<file path="src/rtl/wide_add_seq.sv">
// wide_add_seq: multi-cycle WORDS*16-bit add/subtract built around one shared
// 16-bit carry-lookahead adder. One word goes through per cycle, LS word first,
// and the carry between words is held in a register.
//
// Ports
//   clk, rst_n                 clock, async active-low reset
//   start_valid/start_ready    request handshake (ready only in IDLE)
//   op_sub, a_in, b_in         operation and operands, sampled at accept
//   res_valid/res_ready        result handshake (valid only in DONE)
//   result, carry_out, overflow  W-bit result, carry out of MSB (sub: 1 = no
//                              borrow), two's-complement overflow

// 4-bit lookahead slice: local sum plus group generate/propagate.
module cla4 (
  input  logic [3:0] a,
  input  logic [3:0] b,
  input  logic       cin,
  output logic [3:0] s,
  output logic       gg,
  output logic       pg
);
  logic [3:0] g, p, c;
  assign g = a & b;
  assign p = a ^ b;
  assign c[0] = cin;
  assign c[1] = g[0] | (p[0] & cin);
  assign c[2] = g[1] | (p[1] & g[0]) | (p[1] & p[0] & cin);
  assign c[3] = g[2] | (p[2] & g[1]) | (p[2] & p[1] & g[0]) | (p[2] & p[1] & p[0] & cin);
  assign s  = p ^ c;
  assign gg = g[3] | (p[3] & g[2]) | (p[3] & p[2] & g[1]) | (p[3] & p[2] & p[1] & g[0]);
  assign pg = &p;
endmodule

// 16-bit adder: four cla4 slices with a second-level lookahead for slice carries.
module cla_16 (
  input  logic [15:0] in1,
  input  logic [15:0] in2,
  input  logic        cin,
  output logic [15:0] sum,
  output logic        cout
);
  logic [3:0] gg, pg;
  logic [4:0] cg;

  for (genvar i = 0; i < 4; i++) begin : g_slice
    cla4 u_cla4 (
      .a   (in1[4*i +: 4]),
      .b   (in2[4*i +: 4]),
      .cin (cg[i]),
      .s   (sum[4*i +: 4]),
      .gg  (gg[i]),
      .pg  (pg[i])
    );
  end

  assign cg[0] = cin;
  assign cg[1] = gg[0] | (pg[0] & cin);
  assign cg[2] = gg[1] | (pg[1] & gg[0]) | (pg[1] & pg[0] & cin);
  assign cg[3] = gg[2] | (pg[2] & gg[1]) | (pg[2] & pg[1] & gg[0])
               | (pg[2] & pg[1] & pg[0] & cin);
  assign cg[4] = gg[3] | (pg[3] & gg[2]) | (pg[3] & pg[2] & gg[1])
               | (pg[3] & pg[2] & pg[1] & gg[0]) | (pg[3] & pg[2] & pg[1] & pg[0] & cin);
  assign cout  = cg[4];
endmodule

module wide_add_seq #(
  parameter int WORDS = 4
) (
  input  logic                clk,
  input  logic                rst_n,
  input  logic                start_valid,
  output logic                start_ready,
  input  logic                op_sub,
  input  logic [16*WORDS-1:0] a_in,
  input  logic [16*WORDS-1:0] b_in,
  output logic                res_valid,
  input  logic                res_ready,
  output logic [16*WORDS-1:0] result,
  output logic                carry_out,
  output logic                overflow
);
  localparam int W = 16 * WORDS;

  typedef enum logic [1:0] {IDLE, RUN, DONE} state_t;

  state_t                   state;
  logic [WORDS-1:0][15:0]   a_r, b_r, res_w;  // b_r holds B' (B or ~B)
  logic [WORDS-1:0]         wsel;             // one-hot word index, bit 0 = word 0
  logic                     creg;
  logic [15:0]              in1, in2, sum;
  logic                     cout;

  // One-hot word select keeps the datapath free of any counter adder.
  always_comb begin
    in1 = '0;
    in2 = '0;
    for (int i = 0; i < WORDS; i++) begin
      in1 = in1 | (a_r[i] & {16{wsel[i]}});
      in2 = in2 | (b_r[i] & {16{wsel[i]}});
    end
  end

  cla_16 u_cla (
    .in1  (in1),
    .in2  (in2),
    .cin  (creg),
    .sum  (sum),
    .cout (cout)
  );

  assign result = res_w;

  always_ff @(posedge clk or negedge rst_n) begin
    if (!rst_n) begin
      state       <= IDLE;
      wsel        <= WORDS'(1);
      creg        <= 1'b0;
      a_r         <= '0;
      b_r         <= '0;
      res_w       <= '0;
      carry_out   <= 1'b0;
      overflow    <= 1'b0;
      res_valid   <= 1'b0;
      start_ready <= 1'b1;
    end else begin
      case (state)
        IDLE: if (start_valid) begin
          a_r         <= a_in;
          b_r         <= op_sub ? ~b_in : b_in;
          creg        <= op_sub;  // +1 completes the two's-complement of B
          wsel        <= WORDS'(1);
          start_ready <= 1'b0;
          state       <= RUN;
        end
        RUN: begin
          for (int i = 0; i < WORDS; i++)
            if (wsel[i]) res_w[i] <= sum;
          creg <= cout;
          if (wsel[WORDS-1]) begin
            carry_out <= cout;
            overflow  <= (a_r[WORDS-1][15] == b_r[WORDS-1][15]) &&
                         (sum[15] != a_r[WORDS-1][15]);
            res_valid <= 1'b1;
            state     <= DONE;
          end else begin
            wsel <= wsel << 1;
          end
        end
        DONE: if (res_ready) begin
          res_valid   <= 1'b0;
          start_ready <= 1'b1;
          state       <= IDLE;
        end
        default: state <= IDLE;
      endcase
    end
  end

  logic unused_w;
  assign unused_w = ^W;
endmodule

</file>
<file path="config.mk">
export PLATFORM = asap7
export DESIGN_NAME = wide_add_seq
export DESIGN_NICKNAME = d
export VERILOG_FILES = /design/src/rtl/wide_add_seq.sv
export SDC_FILE = /design/constraint.sdc
export NUM_CORES = 1
export LEC_CHECK = 0
export BUFFER_PORTS_ARGS = -buffer_cell BUFx2_ASAP7_75t_R
export CAP_MARGIN = 20
export CORE_MARGIN = 0.5
export CORE_UTILIZATION = 55
export CORNER = WC
export CTS_CLUSTER_SIZE = 24
export DETAILED_ROUTE_END_ITERATION = 10
export PLACE_DENSITY_LB_ADDON = 0.2
export SYNTH_ARGS = -nofsm -noshare
export SYNTH_HDL_FRONTEND = slang
export SYNTH_SLANG_ARGS = --single-unit
export TNS_END_PERCENT = 100
</file>
<file path="constraint.sdc">
# times in ps, capacitances in fF
create_clock -name clk -period 1600 [get_ports clk]
set_input_delay 240 -clock clk [delete_from_list [all_inputs] [get_ports clk]]
set_output_delay 240 -clock clk [all_outputs]
set_load 2 [all_outputs]
</file>
<file path="asap7_excerpts/config.mk">
# Some lines of asap7/config.mk
# A value set with ?= is a default, which the design's own settings replace.
export DONT_USE_CELLS          = *x1p*_ASAP7* *xp*_ASAP7*
export DONT_USE_CELLS          += SDF* ICG*
export IO_PLACER_H             ?= M4
export IO_PLACER_V             ?= M5
export MIN_ROUTING_LAYER       ?= M2
export MIN_CLK_ROUTING_LAYER   ?= M4
export MAX_ROUTING_LAYER       ?= M7
</file>
<file path="asap7_excerpts/tech.lef">
# Some lines of asap7/lef/asap7_tech_1x_201209.lef
LAYER M2
  TYPE ROUTING ;
  DIRECTION HORIZONTAL ;
  WIDTH 0.018 ;
  PITCH 0.045 0.036 ;
END M2
LAYER M3
  TYPE ROUTING ;
  DIRECTION VERTICAL ;
  PITCH 0.036 ;
  WIDTH 0.018 ;
END M3
LAYER M4
  TYPE ROUTING ;
  DIRECTION HORIZONTAL ;
  PITCH 0.048 ;
  WIDTH 0.024 ;
END M4
LAYER M5
  TYPE ROUTING ;
  DIRECTION VERTICAL ;
  PITCH 0.048 ;
  WIDTH 0.024 ;
END M5
LAYER M6
  TYPE ROUTING ;
  DIRECTION HORIZONTAL ;
  PITCH 0.064 ;
  WIDTH 0.032 ;
END M6
LAYER M7
  TYPE ROUTING ;
  DIRECTION VERTICAL ;
  PITCH 0.064 ;
  WIDTH 0.032 ;
  TYPE ROUTING ;
  DIRECTION VERTICAL ;
END M7
# Some lines of asap7/lef/asap7sc7p5t_28_R_1x_220121a.lef
SITE asap7sc7p5t
  CLASS CORE ;
  SIZE 0.054 BY 0.270 ;
END asap7sc7p5t
</file>
<file path="asap7_excerpts/setRC.tcl">
# Some lines of asap7/setRC.tcl
# kohm/um and fF/um, for estimates until the routed wires are extracted.
set_layer_rc -layer M2 -resistance 4.62311E-02 -capacitance 1.84542E-01
set_layer_rc -layer M3 -resistance 3.63251E-02 -capacitance 1.53955E-01
set_layer_rc -layer M4 -resistance 2.03083E-02 -capacitance 1.89434E-01
set_layer_rc -layer M5 -resistance 1.93005E-02 -capacitance 1.71593E-01
set_layer_rc -layer M6 -resistance 1.18619E-02 -capacitance 1.76146E-01
set_layer_rc -layer M7 -resistance 1.25311E-02 -capacitance 1.47030E-01
set_wire_rc -signal -resistance 3.23151E-02 -capacitance 1.73323E-01
set_wire_rc -clock -resistance 5.13971E-02 -capacitance 1.44549E-01
</file>
<file path="asap7_excerpts/cells.lib">
/* Excerpt of the cell library that the flow read, with its values unchanged. Cells: for some kinds
   of gate, the type with the most instances after synthesis of the first run. It also covers part
   of the worst setup path after synthesis of the first run. Some of that path's arcs have their
   delay table, with only the index points near the path's slews and loads. Of an arc's conditions,
   only those that set its delay on the path are kept. Further tables are examples, with their first
   few index points only. Units and nominal conditions, the same in each file, are given once. Other
   cells, attributes and tables are omitted. */
/* asap7/lib/NLDM/asap7sc7p5t_AO_RVT_SS_nldm_211120.lib.gz */
library (asap7sc7p5t_AO_RVT_SS_nldm_211120) {
  delay_model : table_lookup;
  capacitive_load_unit (1,ff);
  leakage_power_unit : "1pW";
  time_unit : "1ps";
  voltage_unit : "1V";
  nom_temperature : 100;
  nom_voltage : 0.63;
  operating_conditions (PVT_0P63V_100C) {
    process : 1;
    temperature : 100;
    voltage : 0.63;
  }
  lu_table_template (delay_template_7x7_x1) {
    variable_1 : input_net_transition;
    variable_2 : total_output_net_capacitance;
  }
  power_lut_template (power_template_7x7_x1) {
    variable_1 : input_transition_time;
    variable_2 : total_output_net_capacitance;
  }
  cell (AO21x1_ASAP7_75t_R) {
    area : 0.08748;
    leakage_power () {
      value : 1595.57;
    }
    pin (Y) {
      direction : output;
      function : "(A1 * A2) + (B)";
      internal_power () {
        related_pin : "B";
        when : "(!A1 * !A2)";
        rise_power (power_template_7x7_x1) {
          index_1 ("5, 10, 20");
          index_2 ("0.72, 1.44, 2.88");
          values ( \
            "0.0825674, 0.085276, 0.087346", \
            "0.0801757, 0.0829891, 0.0852547", \
            "0.0757783, 0.0782676, 0.0810863" \
          );
        }
      }
    }
    pin (A1) {
      direction : input;
      capacitance : 0.514506;
      rise_capacitance : 0.514506;
      fall_capacitance : 0.50706;
    }
    pin (A2) {
      direction : input;
      capacitance : 0.528252;
      rise_capacitance : 0.528014;
      fall_capacitance : 0.528252;
    }
    pin (B) {
      direction : input;
      capacitance : 0.529141;
      rise_capacitance : 0.525341;
      fall_capacitance : 0.529141;
    }
  }
  cell (AO22x1_ASAP7_75t_R) {
    area : 0.13122;
    pin (Y) {
      direction : output;
      function : "(A1 * A2) + (B1 * B2)";
      timing () {
        related_pin : "A2";
        timing_sense : positive_unate;
        timing_type : combinational;
        when : "(A1 * !B1 * B2)";
        cell_fall (delay_template_7x7_x1) {
          index_1 ("10, 20, 40");
          index_2 ("0.72, 1.44");
          values ( \
            "38.5281, 43.5684", \
            "40.9343, 45.9847", \
            "45.7261, 50.7434" \
          );
        }
      }
    }
    pin (A1) {
      direction : input;
      capacitance : 0.347415;
      rise_capacitance : 0.347415;
      fall_capacitance : 0.346017;
    }
    pin (A2) {
      direction : input;
      capacitance : 0.380679;
      rise_capacitance : 0.378304;
      fall_capacitance : 0.380679;
    }
    pin (B1) {
      direction : input;
      capacitance : 0.36981;
      rise_capacitance : 0.36981;
      fall_capacitance : 0.365026;
    }
    pin (B2) {
      direction : input;
      capacitance : 0.395381;
      rise_capacitance : 0.395381;
      fall_capacitance : 0.395198;
    }
  }
}
/* asap7/lib/NLDM/asap7sc7p5t_INVBUF_RVT_SS_nldm_220122.lib.gz */
library (asap7sc7p5t_INVBUF_RVT_SS_nldm_211120) {
  lu_table_template (delay_template_7x7_x1) {
    variable_1 : input_net_transition;
    variable_2 : total_output_net_capacitance;
  }
  cell (BUFx4f_ASAP7_75t_R) {
    area : 0.11664;
    pin (Y) {
      direction : output;
      function : "A";
      timing () {
        related_pin : "A";
        timing_sense : positive_unate;
        timing_type : combinational;
        cell_fall (delay_template_7x7_x1) {
          index_1 ("20, 40");
          index_2 ("5.76, 11.52, 23.04");
          values ( \
            "36.0107, 43.8242, 58.2815", \
            "42.9951, 50.8029, 65.0973" \
          );
        }
      }
    }
    pin (A) {
      direction : input;
      capacitance : 0.948612;
      rise_capacitance : 0.948612;
      fall_capacitance : 0.947817;
    }
  }
  cell (INVx1_ASAP7_75t_R) {
    area : 0.04374;
    pin (Y) {
      direction : output;
      function : "!A";
      timing () {
        related_pin : "A";
        timing_sense : negative_unate;
        timing_type : combinational;
        cell_rise (delay_template_7x7_x1) {
          index_1 ("20, 40");
          index_2 ("0.72, 1.44, 2.88, 5.76");
          values ( \
            "15.21, 20.0288, 29.3156, 47.7034", \
            "20.1677, 26.8262, 36.9058, 55.3468" \
          );
        }
      }
    }
    pin (A) {
      direction : input;
      capacitance : 0.578766;
      rise_capacitance : 0.578766;
      fall_capacitance : 0.578112;
    }
  }
}
/* asap7/lib/NLDM/asap7sc7p5t_OA_RVT_SS_nldm_211120.lib.gz */
library (asap7sc7p5t_OA_RVT_SS_nldm_211120) {
  lu_table_template (delay_template_7x7_x1) {
    variable_1 : input_net_transition;
    variable_2 : total_output_net_capacitance;
  }
  cell (OA211x2_ASAP7_75t_R) {
    area : 0.11664;
    pin (Y) {
      direction : output;
      function : "(A1 * B * C) + (A2 * B * C)";
      timing () {
        related_pin : "B";
        timing_sense : positive_unate;
        timing_type : combinational;
        when : "(A1 * A2 * C)";
        cell_fall (delay_template_7x7_x1) {
          index_1 ("5, 10, 20");
          index_2 ("1.44, 2.88");
          values ( \
            "52.6754, 58.8834", \
            "54.3689, 60.5942", \
            "57.5715, 63.7942" \
          );
        }
      }
    }
    pin (A1) {
      direction : input;
      capacitance : 0.452518;
      rise_capacitance : 0.450054;
      fall_capacitance : 0.452518;
    }
    pin (A2) {
      direction : input;
      capacitance : 0.481403;
      rise_capacitance : 0.481403;
      fall_capacitance : 0.480953;
    }
    pin (B) {
      direction : input;
      capacitance : 0.364942;
      rise_capacitance : 0.364942;
      fall_capacitance : 0.359935;
    }
    pin (C) {
      direction : input;
      capacitance : 0.375156;
      rise_capacitance : 0.375156;
      fall_capacitance : 0.368269;
    }
  }
}
/* asap7/lib/NLDM/asap7sc7p5t_SEQ_RVT_SS_nldm_220123.lib */
library (asap7sc7p5t_SEQ_RVT_SS_nldm_220123) {
  lu_table_template (delay_template_7x7) {
    variable_1 : input_net_transition;
    variable_2 : total_output_net_capacitance;
  }
  power_lut_template (passive_power_template_7x1) {
    variable_1 : input_transition_time;
  }
  cell (DFFASRHQNx1_ASAP7_75t_R) {
    area : 0.37908;
    leakage_power () {
      value : 4004.39;
    }
    pin (QN) {
      direction : output;
      function : "IQN";
      timing () {
        related_pin : "CLK";
        timing_sense : non_unate;
        timing_type : rising_edge;
        cell_fall (delay_template_7x7) {
          index_1 ("5, 10, 20");
          index_2 ("1.44, 2.88");
          values ( \
            "89.6984, 103.894", \
            "91.5516, 105.75", \
            "95.2297, 109.433" \
          );
        }
      }
    }
    pin (CLK) {
      direction : input;
      capacitance : 0.433982;
      rise_capacitance : 0.433982;
      fall_capacitance : 0.433396;
      internal_power () {
        when : "(!D * !RESETN * !SETN * !QN)";
        rise_power (passive_power_template_7x1) {
          index_1 ("5, 10");
          values ( \
            "0.212268, 0.210696" \
          );
        }
      }
    }
    pin (D) {
      direction : input;
      capacitance : 0.527811;
      rise_capacitance : 0.527811;
      fall_capacitance : 0.521693;
    }
    pin (RESETN) {
      direction : input;
      capacitance : 0.704025;
      rise_capacitance : 0.704025;
      fall_capacitance : 0.701066;
    }
    pin (SETN) {
      direction : input;
      capacitance : 1.02641;
      rise_capacitance : 1.02641;
      fall_capacitance : 1.0259;
    }
    ff (IQN,IQNN) {
      clear : "!SETN";
      clocked_on : "CLK";
      next_state : "!D";
      preset : "!RESETN";
    }
  }
}
/* asap7/lib/NLDM/asap7sc7p5t_SIMPLE_RVT_SS_nldm_211120.lib.gz */
library (asap7sc7p5t_SIMPLE_RVT_SS_nldm_211120) {
  lu_table_template (delay_template_7x7_x1) {
    variable_1 : input_net_transition;
    variable_2 : total_output_net_capacitance;
  }
  cell (NAND2x1_ASAP7_75t_R) {
    area : 0.08748;
    leakage_power () {
      value : 1019.9;
    }
    pin (Y) {
      direction : output;
      function : "(!A) + (!B)";
      timing () {
        related_pin : "A";
        timing_sense : negative_unate;
        timing_type : combinational;
        cell_rise (delay_template_7x7_x1) {
          index_1 ("80, 160");
          index_2 ("0.72, 1.44");
          values ( \
            "36.5192, 44.0199", \
            "49.6106, 59.9014" \
          );
        }
      }
    }
    pin (A) {
      direction : input;
      capacitance : 0.924899;
      rise_capacitance : 0.924899;
      fall_capacitance : 0.89242;
    }
    pin (B) {
      direction : input;
      capacitance : 0.924444;
      rise_capacitance : 0.924352;
      fall_capacitance : 0.924444;
    }
  }
  cell (OR4x1_ASAP7_75t_R) {
    area : 0.10206;
    pin (Y) {
      direction : output;
      function : "(A) + (B) + (C) + (D)";
      timing () {
        related_pin : "A";
        timing_sense : positive_unate;
        timing_type : combinational;
        cell_fall (delay_template_7x7_x1) {
          index_1 ("10, 20");
          index_2 ("1.44, 2.88");
          values ( \
            "56.9817, 67.0799", \
            "58.6737, 68.78" \
          );
        }
      }
    }
    pin (A) {
      direction : input;
      capacitance : 0.553988;
      rise_capacitance : 0.553988;
      fall_capacitance : 0.55117;
    }
    pin (B) {
      direction : input;
      capacitance : 0.50988;
      rise_capacitance : 0.503481;
      fall_capacitance : 0.50988;
    }
    pin (C) {
      direction : input;
      capacitance : 0.505853;
      rise_capacitance : 0.497947;
      fall_capacitance : 0.505853;
    }
    pin (D) {
      direction : input;
      capacitance : 0.524946;
      rise_capacitance : 0.515291;
      fall_capacitance : 0.524946;
    }
  }
}
</file>
## After elaboration in Yosys (flattened, before gate mapping)

Cells that the tools add are included.

| word-level totals | value |
|---|---|
| memories | 0 |
| ROM bits | 0 |
| word-level logic and storage cells | 208 |
| output and inout bits | 68 |
| RAM bits | 0 |
| register bits | 203 |
| bits in latches | 0 |

| cells by class | value |
|---|---|
| reduce and logical (&&, ||, !) cells | 19 |
| multipliers | 0 |
| magnitude comparators | 0 |
| add/subtract/negate cells | 0 |
| mux-type cells | 16 |
| divide/modulo/power cells | 0 |
| eq/ne operators | 8 |
| shift-type cells | 0 |
| bitwise logic cells | 145 |

Operator list:

| operator | number |
|---|---|
| $and A16 B16 Y16 | 8 |
| $or A16 B16 Y16 | 6 |
| $and A1 B1 Y1 | 72 |
| $mux W64 | 1 |
| $not A64 Y64 | 1 |
| $or A1 B1 Y1 | 46 |
| $xor A4 B4 Y4 | 8 |
| $and A4 B4 Y4 | 4 |
| $reduce_and A4 Y1 | 4 |
| $reduce_and A2 Y1 | 6 |
| $reduce_and A3 Y1 | 4 |
| $mux W4 | 2 |
| $ne A2 B2 Y1 const B | 4 |
| $pmux W4 S2 | 1 |
| $mux W2 | 3 |
| $pmux W1 S2 | 3 |
| $pmux W2 S3 | 1 |
| $reduce_bool A2 Y1 | 3 |
| $mux W1 | 5 |
| $eq A2 B1 Y1 const B | 1 |
| $eq A2 B2 Y1 const B | 1 |
| $logic_not A2 Y1 | 1 |
| $eq A1 B1 Y1 | 1 |
| $logic_and A1 B1 Y1 | 1 |
| $ne A1 B1 Y1 | 1 |

## Longest topological paths before layout

Gate-level depths: netlist of the first run.

| logic depth | value |
|---|---|
| depth in word-level cells | 18 |
| mapped depth | 14 |
| depth with buffers taken out | 12 |

## By module

A second synthesis of the first run with hierarchy kept.

| unflattened totals | value |
|---|---|
| cells, all modules | 1066 |
| area total of the unflattened synthesis | 161.094 µm² |

Modules (own cells, without submodules):

| module | seq. area each (µm²) | area each (µm²) | instances | cells each |
|---|---|---|---|---|
| wide_add_seq | 76.953 | 149.051 | 1 | 964 |
| cla4 | 0.000 | 2.843 | 4 | 24 |
| cla_16 | 0.000 | 0.671 | 1 | 6 |

## Least setup slack after synthesis of the first run

Ideal clock, no wire load.

| path | value |
|---|---|
| path kind | reg2reg |
| start point | register wsel[3] |
| end point | register res_w, in the netlist result[20] |
| path buffers | 2 |
| required time | 1565.8 ps |
| arrival | 666.1 ps |
| slack | 899.7 ps |
| stages on the path, launching flop included | 12 |
| library setup time | 34.2 ps |
| cell sequence | DFFASRHQNx1 BUFx3 BUFx4f OA22x2 AO22x1 OA211x2 OR4x1 AND3x1 INVx1 FAx1 NAND2x1 OA21x2 |

| on the way | value |
|---|---|
| word-level cells in the longest chain between the ends | 9 |
| elaborated cells between the ends (all ways) | 19 |
| those cells by class | bitwise (18); reduce/logical (1) |

RTL lines:

| element | line | RTL |
|---|---|---|
| start, declared | 88 | `logic [WORDS-1:0] wsel;` |
| start signal, assigned | 146 | `wsel <= wsel << 1;` |
| $and A16 B16 Y16 (on tied branches) | 98, 99 |  |
| $or A16 B16 Y16 (on tied branches) | 98, 99 |  |
| $xor A4 B4 Y4 / $and A4 B4 Y4 (equally long branches) | 24, 23 |  |
| $and A1 B1 Y1 | 30 | `assign gg = g[3] \| (p[3] & g[2]) \| (p[3] & p[2] & g[1]) \| (p[3] & p[2] & p[1] & g[0]);` |
| $or A1 B1 Y1 / $and A1 B1 Y1 (equally long branches) (2 in series) | 30 |  |
| $or A1 B1 Y1 | 30 |  |
| $or A1 B1 Y1 | 57 | `assign cg[1] = gg[0] \| (pg[0] & cin);` |
| $xor A4 B4 Y4 (*) | 29 | `assign s = p ^ c;` |
| end signal, assigned by index | 137 | `if (wsel[i]) res_w[i] <= sum;` |
| end, declared | 87 | `logic [WORDS-1:0][15:0] a_r, b_r, res_w;` |

Every way passes the cells marked *; elsewhere a longest branch is shown, timed or not.
A chain may end at the register's enable or synchronous reset.

## Worst setup path in the final report of the first run

| path | value |
|---|---|
| start point | register wsel[3] |
| end point | register res_w, in the netlist result[36] |

Same word-level chain as after synthesis.

## Cells and area after synthesis of the first run, for the excerpt's cell types

Cells by type:

| cell type | number | area (µm²) |
|---|---|---|
| DFFASRHQNx1 | 203 | 76.953 |
| AO21x1 | 109 | 9.535 |
| NAND2x1 | 94 | 8.223 |
| INVx1 | 80 | 3.499 |
| OA211x2 | 26 | 3.033 |
| AO22x1 | 4 | 0.525 |
| OR4x1 | 4 | 0.408 |
| BUFx4f | 1 | 0.117 |
| types not in the excerpt (27) | 503 | 56.264 |
| all cells | 1024 | 158.558 |

## Slew, load and delay along the worst setup path after synthesis of the first run

Ideal clock, no wire load.

| launch | value |
|---|---|
| path kind | reg2reg |
| launch clock arrival | 0.0 ps |

Arc by arc:

| cell type | arc | edges | input slew (ps) | fanout | output load (fF) | arc delay (ps) | arrival at the output (ps) |
|---|---|---|---|---|---|---|---|
| DFFASRHQNx1 | CLK to QN | rise to fall | 0.0 | 4 | 2.07 | 94.0 | 94.0 |
| BUFx3 | A to Y | fall to fall | 51.5 | 10 | 5.49 | 48.8 | 142.8 |
| BUFx4f | A to Y | fall to fall | 26.5 | 10 | 6.58 | 39.4 | 182.2 |
| OA22x2 | A2 to Y | fall to fall | 23.7 | 3 | 1.81 | 44.3 | 226.5 |
| AO22x1 | A2 to Y | fall to fall | 20.9 | 2 | 0.89 | 42.3 | 268.8 |
| OA211x2 | B to Y | fall to fall | 19.3 | 1 | 0.55 | 53.5 | 322.3 |
| OR4x1 | A to Y | fall to fall | 19.9 | 2 | 1.57 | 59.6 | 381.9 |
| AND3x1 | A to Y | fall to fall | 31.4 | 3 | 1.65 | 34.1 | 416.0 |
| INVx1 | A to Y | fall to rise | 21.4 | 1 | 1.68 | 22.1 | 438.0 |
| FAx1 | A to SN | rise to fall | 29.6 | 4 | 3.57 | 151.3 | 589.3 |
| NAND2x1 | A to Y | fall to rise | 113.9 | 1 | 0.53 | 39.8 | 629.1 |
| OA21x2 | B to Y | rise to rise | 42.2 | 1 | 0.53 | 37.0 | 666.1 |

| at the end point | value |
|---|---|
| arrival | 666.1 ps |
| required time | 1565.8 ps |
| slack | 899.7 ps |

==> results of run 1 <==
## per-layer routing
| metal | up-vias | wire, µm |
|---|---|---|
| M1 | 3896 | - |
| M2 | 5877 | 1160 |
| M3 | 785 | 1630 |
| M4 | 143 | 343 |
| M5 | 0 | 90 |
| M6 | 0 | 0 |
| M7 | - | 0 |
## metrics by stage
step	hold WS, ps	instances	instance area [µm²]
5_1_grt	99.4	1533	188
3_5_place_dp	97.5	1492	181
6_report	96.3	1533	188
2_1_floorplan	89.0	1226	167
3_3_place_gp	95.6	1492	181
4_1_cts	97.4	1533	188
## synth_stat cells
master / number
AOI22x1: 1
FAx1: 4
AO221x1: 1
OA22x2: 41
NOR2x1: 83
INVx1: 80
NAND2x1: 94
OA21x2: 92
XNOR2x2: 18
OAI22x1: 8
AOI21x1: 9
OR4x1: 4
OA31x2: 1
XOR2x2: 66
AND2x2: 43
OA211x2: 26
AO22x1: 4
BUFx6f: 3
TIEHIx1: 1
MAJx2: 12
BUFx3: 8
BUFx2: 56
AO31x2: 1
AO32x1: 4
OR3x1: 10
DFFASRHQNx1: 203
AND4x1: 3
AOI211x1: 2
AO21x1: 109
OR2x2: 26
OR5x1: 1
BUFx4f: 1
AND3x1: 3
BUFx12f: 1
XNOR2x1: 5
## how the worst min path moves through the flow
| stage | cells after the start | from | to | slack, ps |
|---|---|---|---|---|
| floorplan | 1 | start_ready | start_ready | 89 |
| global placement | 1 | start_ready | start_ready | 96 |
| detailed placement | 1 | start_ready | start_ready | 98 |
| CTS | 1 | start_ready | start_ready | 97 |
| global route | 1 | start_ready | start_ready | 99 |
| finish | 1 | start_ready | start_ready | 96 |
## logic make-up after synthesis
kind of cell | after synthesis | synth area share
adders and majority gates | 16 | 0.0151
AOI/OAI and AO/OA | 299 | 0.203
xor gates and xnor gates | 89 | 0.0905
other | 1 | 0.000276
buffers and inverters | 149 | 0.0574
and+or+nand+nor | 267 | 0.148
DFF | 203 | 0.485
## state kept, by name, indices dropped and copies added, names as in the netlist
signal       flops
result          64
a_r             64
state            2
b_r             64
carry_out        1
creg             1
wsel             4
start_ready      1
overflow         1
res_valid        1
## cell type report
| type | count | share of cell area |
|---|---|---|
| tie | 203 | 0.0473 |
| multi-input combinational | 671 | 0.386 |
| clock buffer | 38 | 0.0322 |
| inverter | 80 | 0.0187 |
| tap | 124 | 0.0193 |
| sequential | 203 | 0.410 |
| timing repair buffer | 211 | 0.0836 |
| clock inverter | 3 | 0.00249 |
==> flow_metrics.tcl, run 1 <==
set metrics [dict create \
    grt_first_pass_wirelength_um 4940 \
    area_growth_pct 18.3 \
    vias 10700 \
    initial_core_util 0.560 \
    syn_area_um2 159 \
    setup_tns_ps 0 \
    cts_tree "built" \
    synth_cells 1024 \
    cp.depth 10 \
    critPathMaxStageDelay_ps 180 \
    grt_max_degree 96 \
    avgSynthCellArea_um2 0.155 \
    core_area_um2 283 \
    avgRoutedWirePerCell_um 2.10 \
    r2r_slack_ps 713 \
    layout_commonest_cell "BUFx2" \
    htree_levels 1 \
    slew_violations 0 \
    hold_viol 0 \
    setup_viol 0 \
    use_m4 0.0251 \
    port_buffers 200 \
    drtPass1Iterations 4 \
    synth_top_cell_by_area "DFFASRHQNx1" \
    dr.first_iter.drc_count 329 \
    fin_util 0.663 \
    n_antenna_cell 0 \
    cts_made_buffers 25 \
    r2r-start "wsel[3]" \
    max_freq_ghz 1.13 \
    status "complete, no violations" \
    cp-endpoint "result[36]" \
    drc 0 \
    worstSetupStartpointType "flip-flop" \
    reg2reg_to "result[36]" \
    ys_seq_elements 203 \
    ant_nets 0 \
    top_usage_layer "M2" \
    multi_input_area_um2 72.5 \
    tightest_slew_ps 278 \
    dieArea_um2 323 \
    worstPathCellList "BUFx2, OA22x2, OA211x2, OA211x2, OR4x1, AND3x1, INVx1, FAx1, NAND2x1, OA21x2" \
    regArea_um2 77.0 \
    netlist_top_cells_area "DFFASRHQNx1, XOR2x2, AO21x1, OA21x2, NAND2x1" \
    slew_headroom 0.132 \
    ctsRootBufferMaster "BUFx4" \
    worstSetupPathType "reg2reg" \
    ff2ff_path_depth 10 \
    cts-hold-fix-buffers 0 \
    io_pins 201 \
    end_kind "flip-flop" \
    period_minus_slack_ps 887 \
    globalplace.congestion 0.586 \
    grt_overflow 0 \
    clkSinkCount 203 \
    fin_crit_sh 0.554 \
    cp_common_cell "OA211x2" \
    synth_top_area_frac 0.485 \
    grtUsagem2 0.290 \
    post_cts_resized 0 \
    hold_path.class "reg2reg" \
    grt_pass1_vias 9750 \
    yosysUniqueCellTypes 35 \
    cts_buffer_depth 3 \
    die-width_um 18.0 \
    grt_usage 0.119 \
    clock_skew_ps 12.7 \
    synth-seq-area-share 0.485 \
    max_cap_viol_count 0 \
    cp.required_ps 1707 \
    fp-row-count 62 \
    arrival_ps 994 \
    path_buf_inv 2 \
    vias_per_cell 6.98 \
    slowest_stage "FAx1" \
    die_h_um 18.0 \
    setup_ws_ps 713 \
    nets 1532 \
    cp_top_family "compound AO/OA/AOI/OAI gates" \
    use_m3 0.249 \
    fill_cells 1478 \
    final_layout_size_suffix_gt1_frac 0.410 \
    crit_path_max_fanout 29 \
    cts_setup_buffers 0 \
    yosysWarningCount 1 \
    rsz0062_at_grt "false" \
    startpoint "wsel[3]" \
    drt_wl_total_um 3230 \
    dpl.hpwl_um 2400 \
    clock_latency_ps 143 \
    place_ws_ps 724 \
    final_cell_mix "BUFx2, DFFASRHQNx1, TIEHIx1, AO21x1, NAND2x1" \
    clk_pin_slew_ps 25 \
]
Power of run 1 is left out: the tool's default activity adds up to more than one toggle a clock period on the data nets, which glitch-free logic cannot reach.
==> inputs of run 2 (changes only) <==
Clock period 1600 ps to 920 ps, I/O delays scaled along.
==> flow_metrics.tcl, run 2 (synthesis results as in run 1) <==
set metrics [dict create \
    core_area_um2 283 \
    setup_ws_ps 140 \
    critPathMaxStageDelay_ps 140 \
    end_kind "flip-flop" \
    status "complete, no violations" \
    ctsRootBufferMaster "BUFx4" \
    vias 10600 \
    fp-row-count 62 \
    route.m3.wl_um 1690 \
    cp_common_cell "AND2x2" \
    drtPass1Iterations 4 \
    avgRoutedWirePerCell_um 2.14 \
    die-width_um 18.0 \
    drt_wl_total_um 3290 \
    worstSetupPathType "reg2reg" \
    grt_overflow 0 \
    grt_pass1_vias 9984 \
    layout_commonest_cell "BUFx2" \
    fill_cells 1530 \
    fin_crit_sh 0.847 \
    max_freq_ghz 1.28 \
    routed-wl-m4_um 352 \
    n_antenna_cell 0 \
    clock_latency_ps 140 \
    port_buffers 200 \
    die_h_um 18.0 \
    io_pins 201 \
    drc 0 \
    initial_core_util 0.560 \
    globalplace.congestion 0.596 \
    cts_tree "built" \
    post_dp_cell_area_um2 182 \
    crit_path_max_fanout 21 \
    dr.first_iter.drc_count 290 \
    dpl.hpwl_um 2460 \
    arrival_ps 907 \
    hold_path.class "in2async" \
    grt_max_degree 82 \
    grt_first_pass_wirelength_um 5070 \
    path_buf_inv 1 \
    slew_violations 0 \
    vias_per_cell 6.91 \
    ant_nets 0 \
    final_cell_mix "BUFx2, DFFASRHQNx1, TIEHIx1, AO21x1, NAND2x1" \
    rsz0062_at_grt "false" \
    slowest_stage "DFFASRHQNx1" \
    cp.required_ps 1047 \
    worstPathCellList "BUFx6f, OA22x2, OA211x2, XNOR2x1, OR5x1, AO31x2, AND2x2, OA21x2, FAx1, AND2x2, AO21x1" \
    drt-m2-wl_um 1160 \
    setup_viol 0 \
    period_minus_slack_ps 780 \
    worstSetupStartpointType "flip-flop" \
    clk_pin_slew_ps 23 \
    post_cts_resized 0 \
    dieArea_um2 323 \
    nets 1537 \
    place_ws_ps 146 \
    setup_tns_ps 0 \
    clkSinkCount 203 \
    max_cap_viol_count 0 \
    area_growth_pct 18.6 \
    final_layout_size_suffix_gt1_frac 0.413 \
    clock_skew_ps 12.6 \
    fin_area_um2 188 \
    cts_buffer_depth 3 \
    slew_headroom 0.162 \
    hold_viol 0 \
    cts_setup_buffers 0 \
    cts-hold-fix-buffers 0 \
    grt_usage 0.123 \
    cts_made_buffers 24 \
    regArea_um2 77.0 \
    cp_top_family "compound AO/OA/AOI/OAI gates" \
    tightest_slew_ps 268 \
    multi_input_area_um2 72.5 \
    htree_levels 1 \
]
-- run 2: path summary, 6_finish.rpt --
check	start	to	slack, ps	cells past startpoint
setup / recovery	wsel[1]	result[12]	140	11
hold / removal	rst_n	b_r[34]	6	1
setup reg to reg	wsel[1]	result[12]	140	11
hold reg to reg	start_ready	start_ready	98	1
max in group asynchronous	rst_n	wsel[0]	670	2
min in group clk	a_in[63]	a_r[63]	28	2
-- run 2: worst reg2reg max path: cells and delay by family, from the launching register on --
family | cells | stage delay [ps]
compound gates | 5 | 236
xor+xnor | 1 | 46
fa+ha+maj | 1 | 116
buf+inv | 1 | 61
flops | 1 | 140
simple gates | 3 | 172
-- run 2: per-layer routing --
layer	share of wire	vias up	GRT usage
M1	-	3905	-
M2	0.35	5815	0.294
M3	0.51	769	0.263
M4	0.11	139	0.0227
M5	0.026	0	0.0223
M6	0	0	0
M7	0	-	0
-- run 2: through the flow --
step / util / instances / hold WS, ps
global placement: 0.642 / 1498 / 92.6
detailed placement: 0.642 / 1498 / 98.0
finish: 0.665 / 1539 / 6.49
global route: 0.665 / 1539 / 1.20
CTS: 0.665 / 1539 / 14.6
floorplan: - / 1226 / 89.0
-- run 2: layout make-up --
type,count,share of cell area
timing repair buffer,217,0.0863
tie,203,0.0472
tap,124,0.0192
inverter,80,0.0186
sequential,203,0.409
multi-input combinational,671,0.385
clock buffer,41,0.0340
Power of run 2 is left out for the same reason.
==> inputs of run 3 (changes only) <==
Clock period 920 ps to 800 ps, I/O delays scaled along.
==> flow_metrics.tcl, run 3 (synthesis results as in run 1) <==
set metrics [dict create \
    slew_headroom 0.142 \
    initial_core_util 0.560 \
    grt_pass1_vias 9798 \
    clk_pin_slew_ps 23 \
    final_cell_mix "BUFx2, DFFASRHQNx1, TIEHIx1, AO21x1, NAND2x1" \
    io_pins 201 \
    grt_max_degree 96 \
    slew_violations 0 \
    ctsRootBufferMaster "BUFx4" \
    port_buffers 200 \
    cp_common_cell "OA211x2" \
    worstSetupStartpointType "flip-flop" \
    startpoint "wsel[3]" \
    cts-hold-fix-buffers 0 \
    cts_setup_buffers 0 \
    ant_nets 0 \
    drc 0 \
    tightest_slew_ps 275 \
    cts_made_buffers 24 \
    htree_levels 1 \
    arrival_ps 854 \
    setup_viol 0 \
    post_cts_resized 0 \
    critPathMaxStageDelay_ps 93 \
    clock_latency_ps 139 \
    clkSinkCount 203 \
    layout_commonest_cell "BUFx2" \
    setup_tns_ps 0 \
    hold_viol 2 \
    cp.required_ps 903 \
    die_h_um 18.0 \
    end_kind "flip-flop" \
    avgRoutedWirePerCell_um 2.12 \
    vias 10600 \
    dieArea_um2 323 \
    n_antenna_cell 0 \
    grt_first_pass_wirelength_um 4970 \
    max_freq_ghz 1.33 \
    r2r-start "wsel[3]" \
    fp-row-count 62 \
    dr.first_iter.drc_count 334 \
    worstPathCellList "BUFx5, OA22x2, OA211x2, OA211x2, OR4x1, AND3x1, INVx1, FAx1, MAJx2, AO32x1, XNOR2x2, NOR2x1, AO21x1" \
    rsz0062_at_grt "false" \
    grt_usage 0.120 \
    grt_overflow 0 \
    fill_cells 1486 \
    worstSetupPathType "reg2reg" \
    dpl.hpwl_um 2430 \
    die-width_um 18.0 \
    hold_path.class "in2async" \
    violations "hold timing" \
    slowest_stage "DFFASRHQNx1" \
    core_area_um2 283 \
    cts_buffer_depth 3 \
    final_layout_size_suffix_gt1_frac 0.414 \
    nets 1537 \
    status "complete, but fails checks" \
    drtPass1Iterations 4 \
    drt_wl_total_um 3260 \
    max_cap_viol_count 0 \
    cts_tree "built" \
    crit_path_max_fanout 34 \
    area_growth_pct 18.6 \
    clock_skew_ps 10.8 \
    period_minus_slack_ps 752 \
    vias_per_cell 6.86 \
    hold_slack_ps -2.20 \
    fin_crit_sh 0.940 \
    globalplace.congestion 0.588 \
]
run 3: changes by cell type in the layout (fill, tap and decap cells not counted), sizes merged:
cell	previous run	this run
BUF	258	259
INV	80	81
run 3: final timing paths:
path / cells past startpoint / end / slack [ps]
worst max register to register: 13 / result[7] / 48
worst min-delay path: 1 / b_r[34] / -2
worst max-delay path: 13 / result[7] / 48
max in group asynchronous: 2 / wsel[0] / 554
worst min register to register: 1 / start_ready / 98
min in group clk: 2 / a_r[9] / 11
run 3: routing by layer:
metal | up-vias | wire (µm) | GRT usage
M7 | - | 0 | 0
M6 | 0 | 0 | 0
M5 | 0 | 101 | 0.0242
M4 | 138 | 327 | 0.0191
M3 | 732 | 1660 | 0.254
M2 | 5795 | 1180 | 0.292
M1 | 3908 | - | -
run 3: final cells by class:
type                            instances  area, µm²  share of cell area
Sequential cell                       203       77.0               0.409
Inverter                               80       3.50              0.0186
Clock buffer                           42       6.11              0.0325
Timing Repair Buffer                  217       16.4              0.0873
Clock inverter                          1     0.0729            0.000388
Multi-Input combinational cell        671       72.5               0.385
Tap cell                              124       3.62              0.0192
Tie cell                              203       8.88              0.0472
run 3: stage by stage:
stage               cell area [µm²]  utilization  setup WS [ps]  hold slack, ps  cells
floorplan                       167            -           99.7            77.2   1226
detailed placement              182        0.643           59.1            97.1   1498
global route                    188        0.664           34.2           0.724   1541
global placement                182        0.643           65.6            92.9   1498
finish                          188        0.664           48.3           -2.20   1541
CTS                             188        0.664           52.9            6.55   1541
run 3: worst max-delay path: cells and delay by family, from the launching register on:
kind / cells / cell delay (ps)
compound gates: 5 / 259
xor+xnor: 1 / 56
fa+ha+maj: 2 / 87
buf+inv: 2 / 93
flops: 1 / 93
simple gates: 3 / 120
Power of run 3 is left out for the same reason.
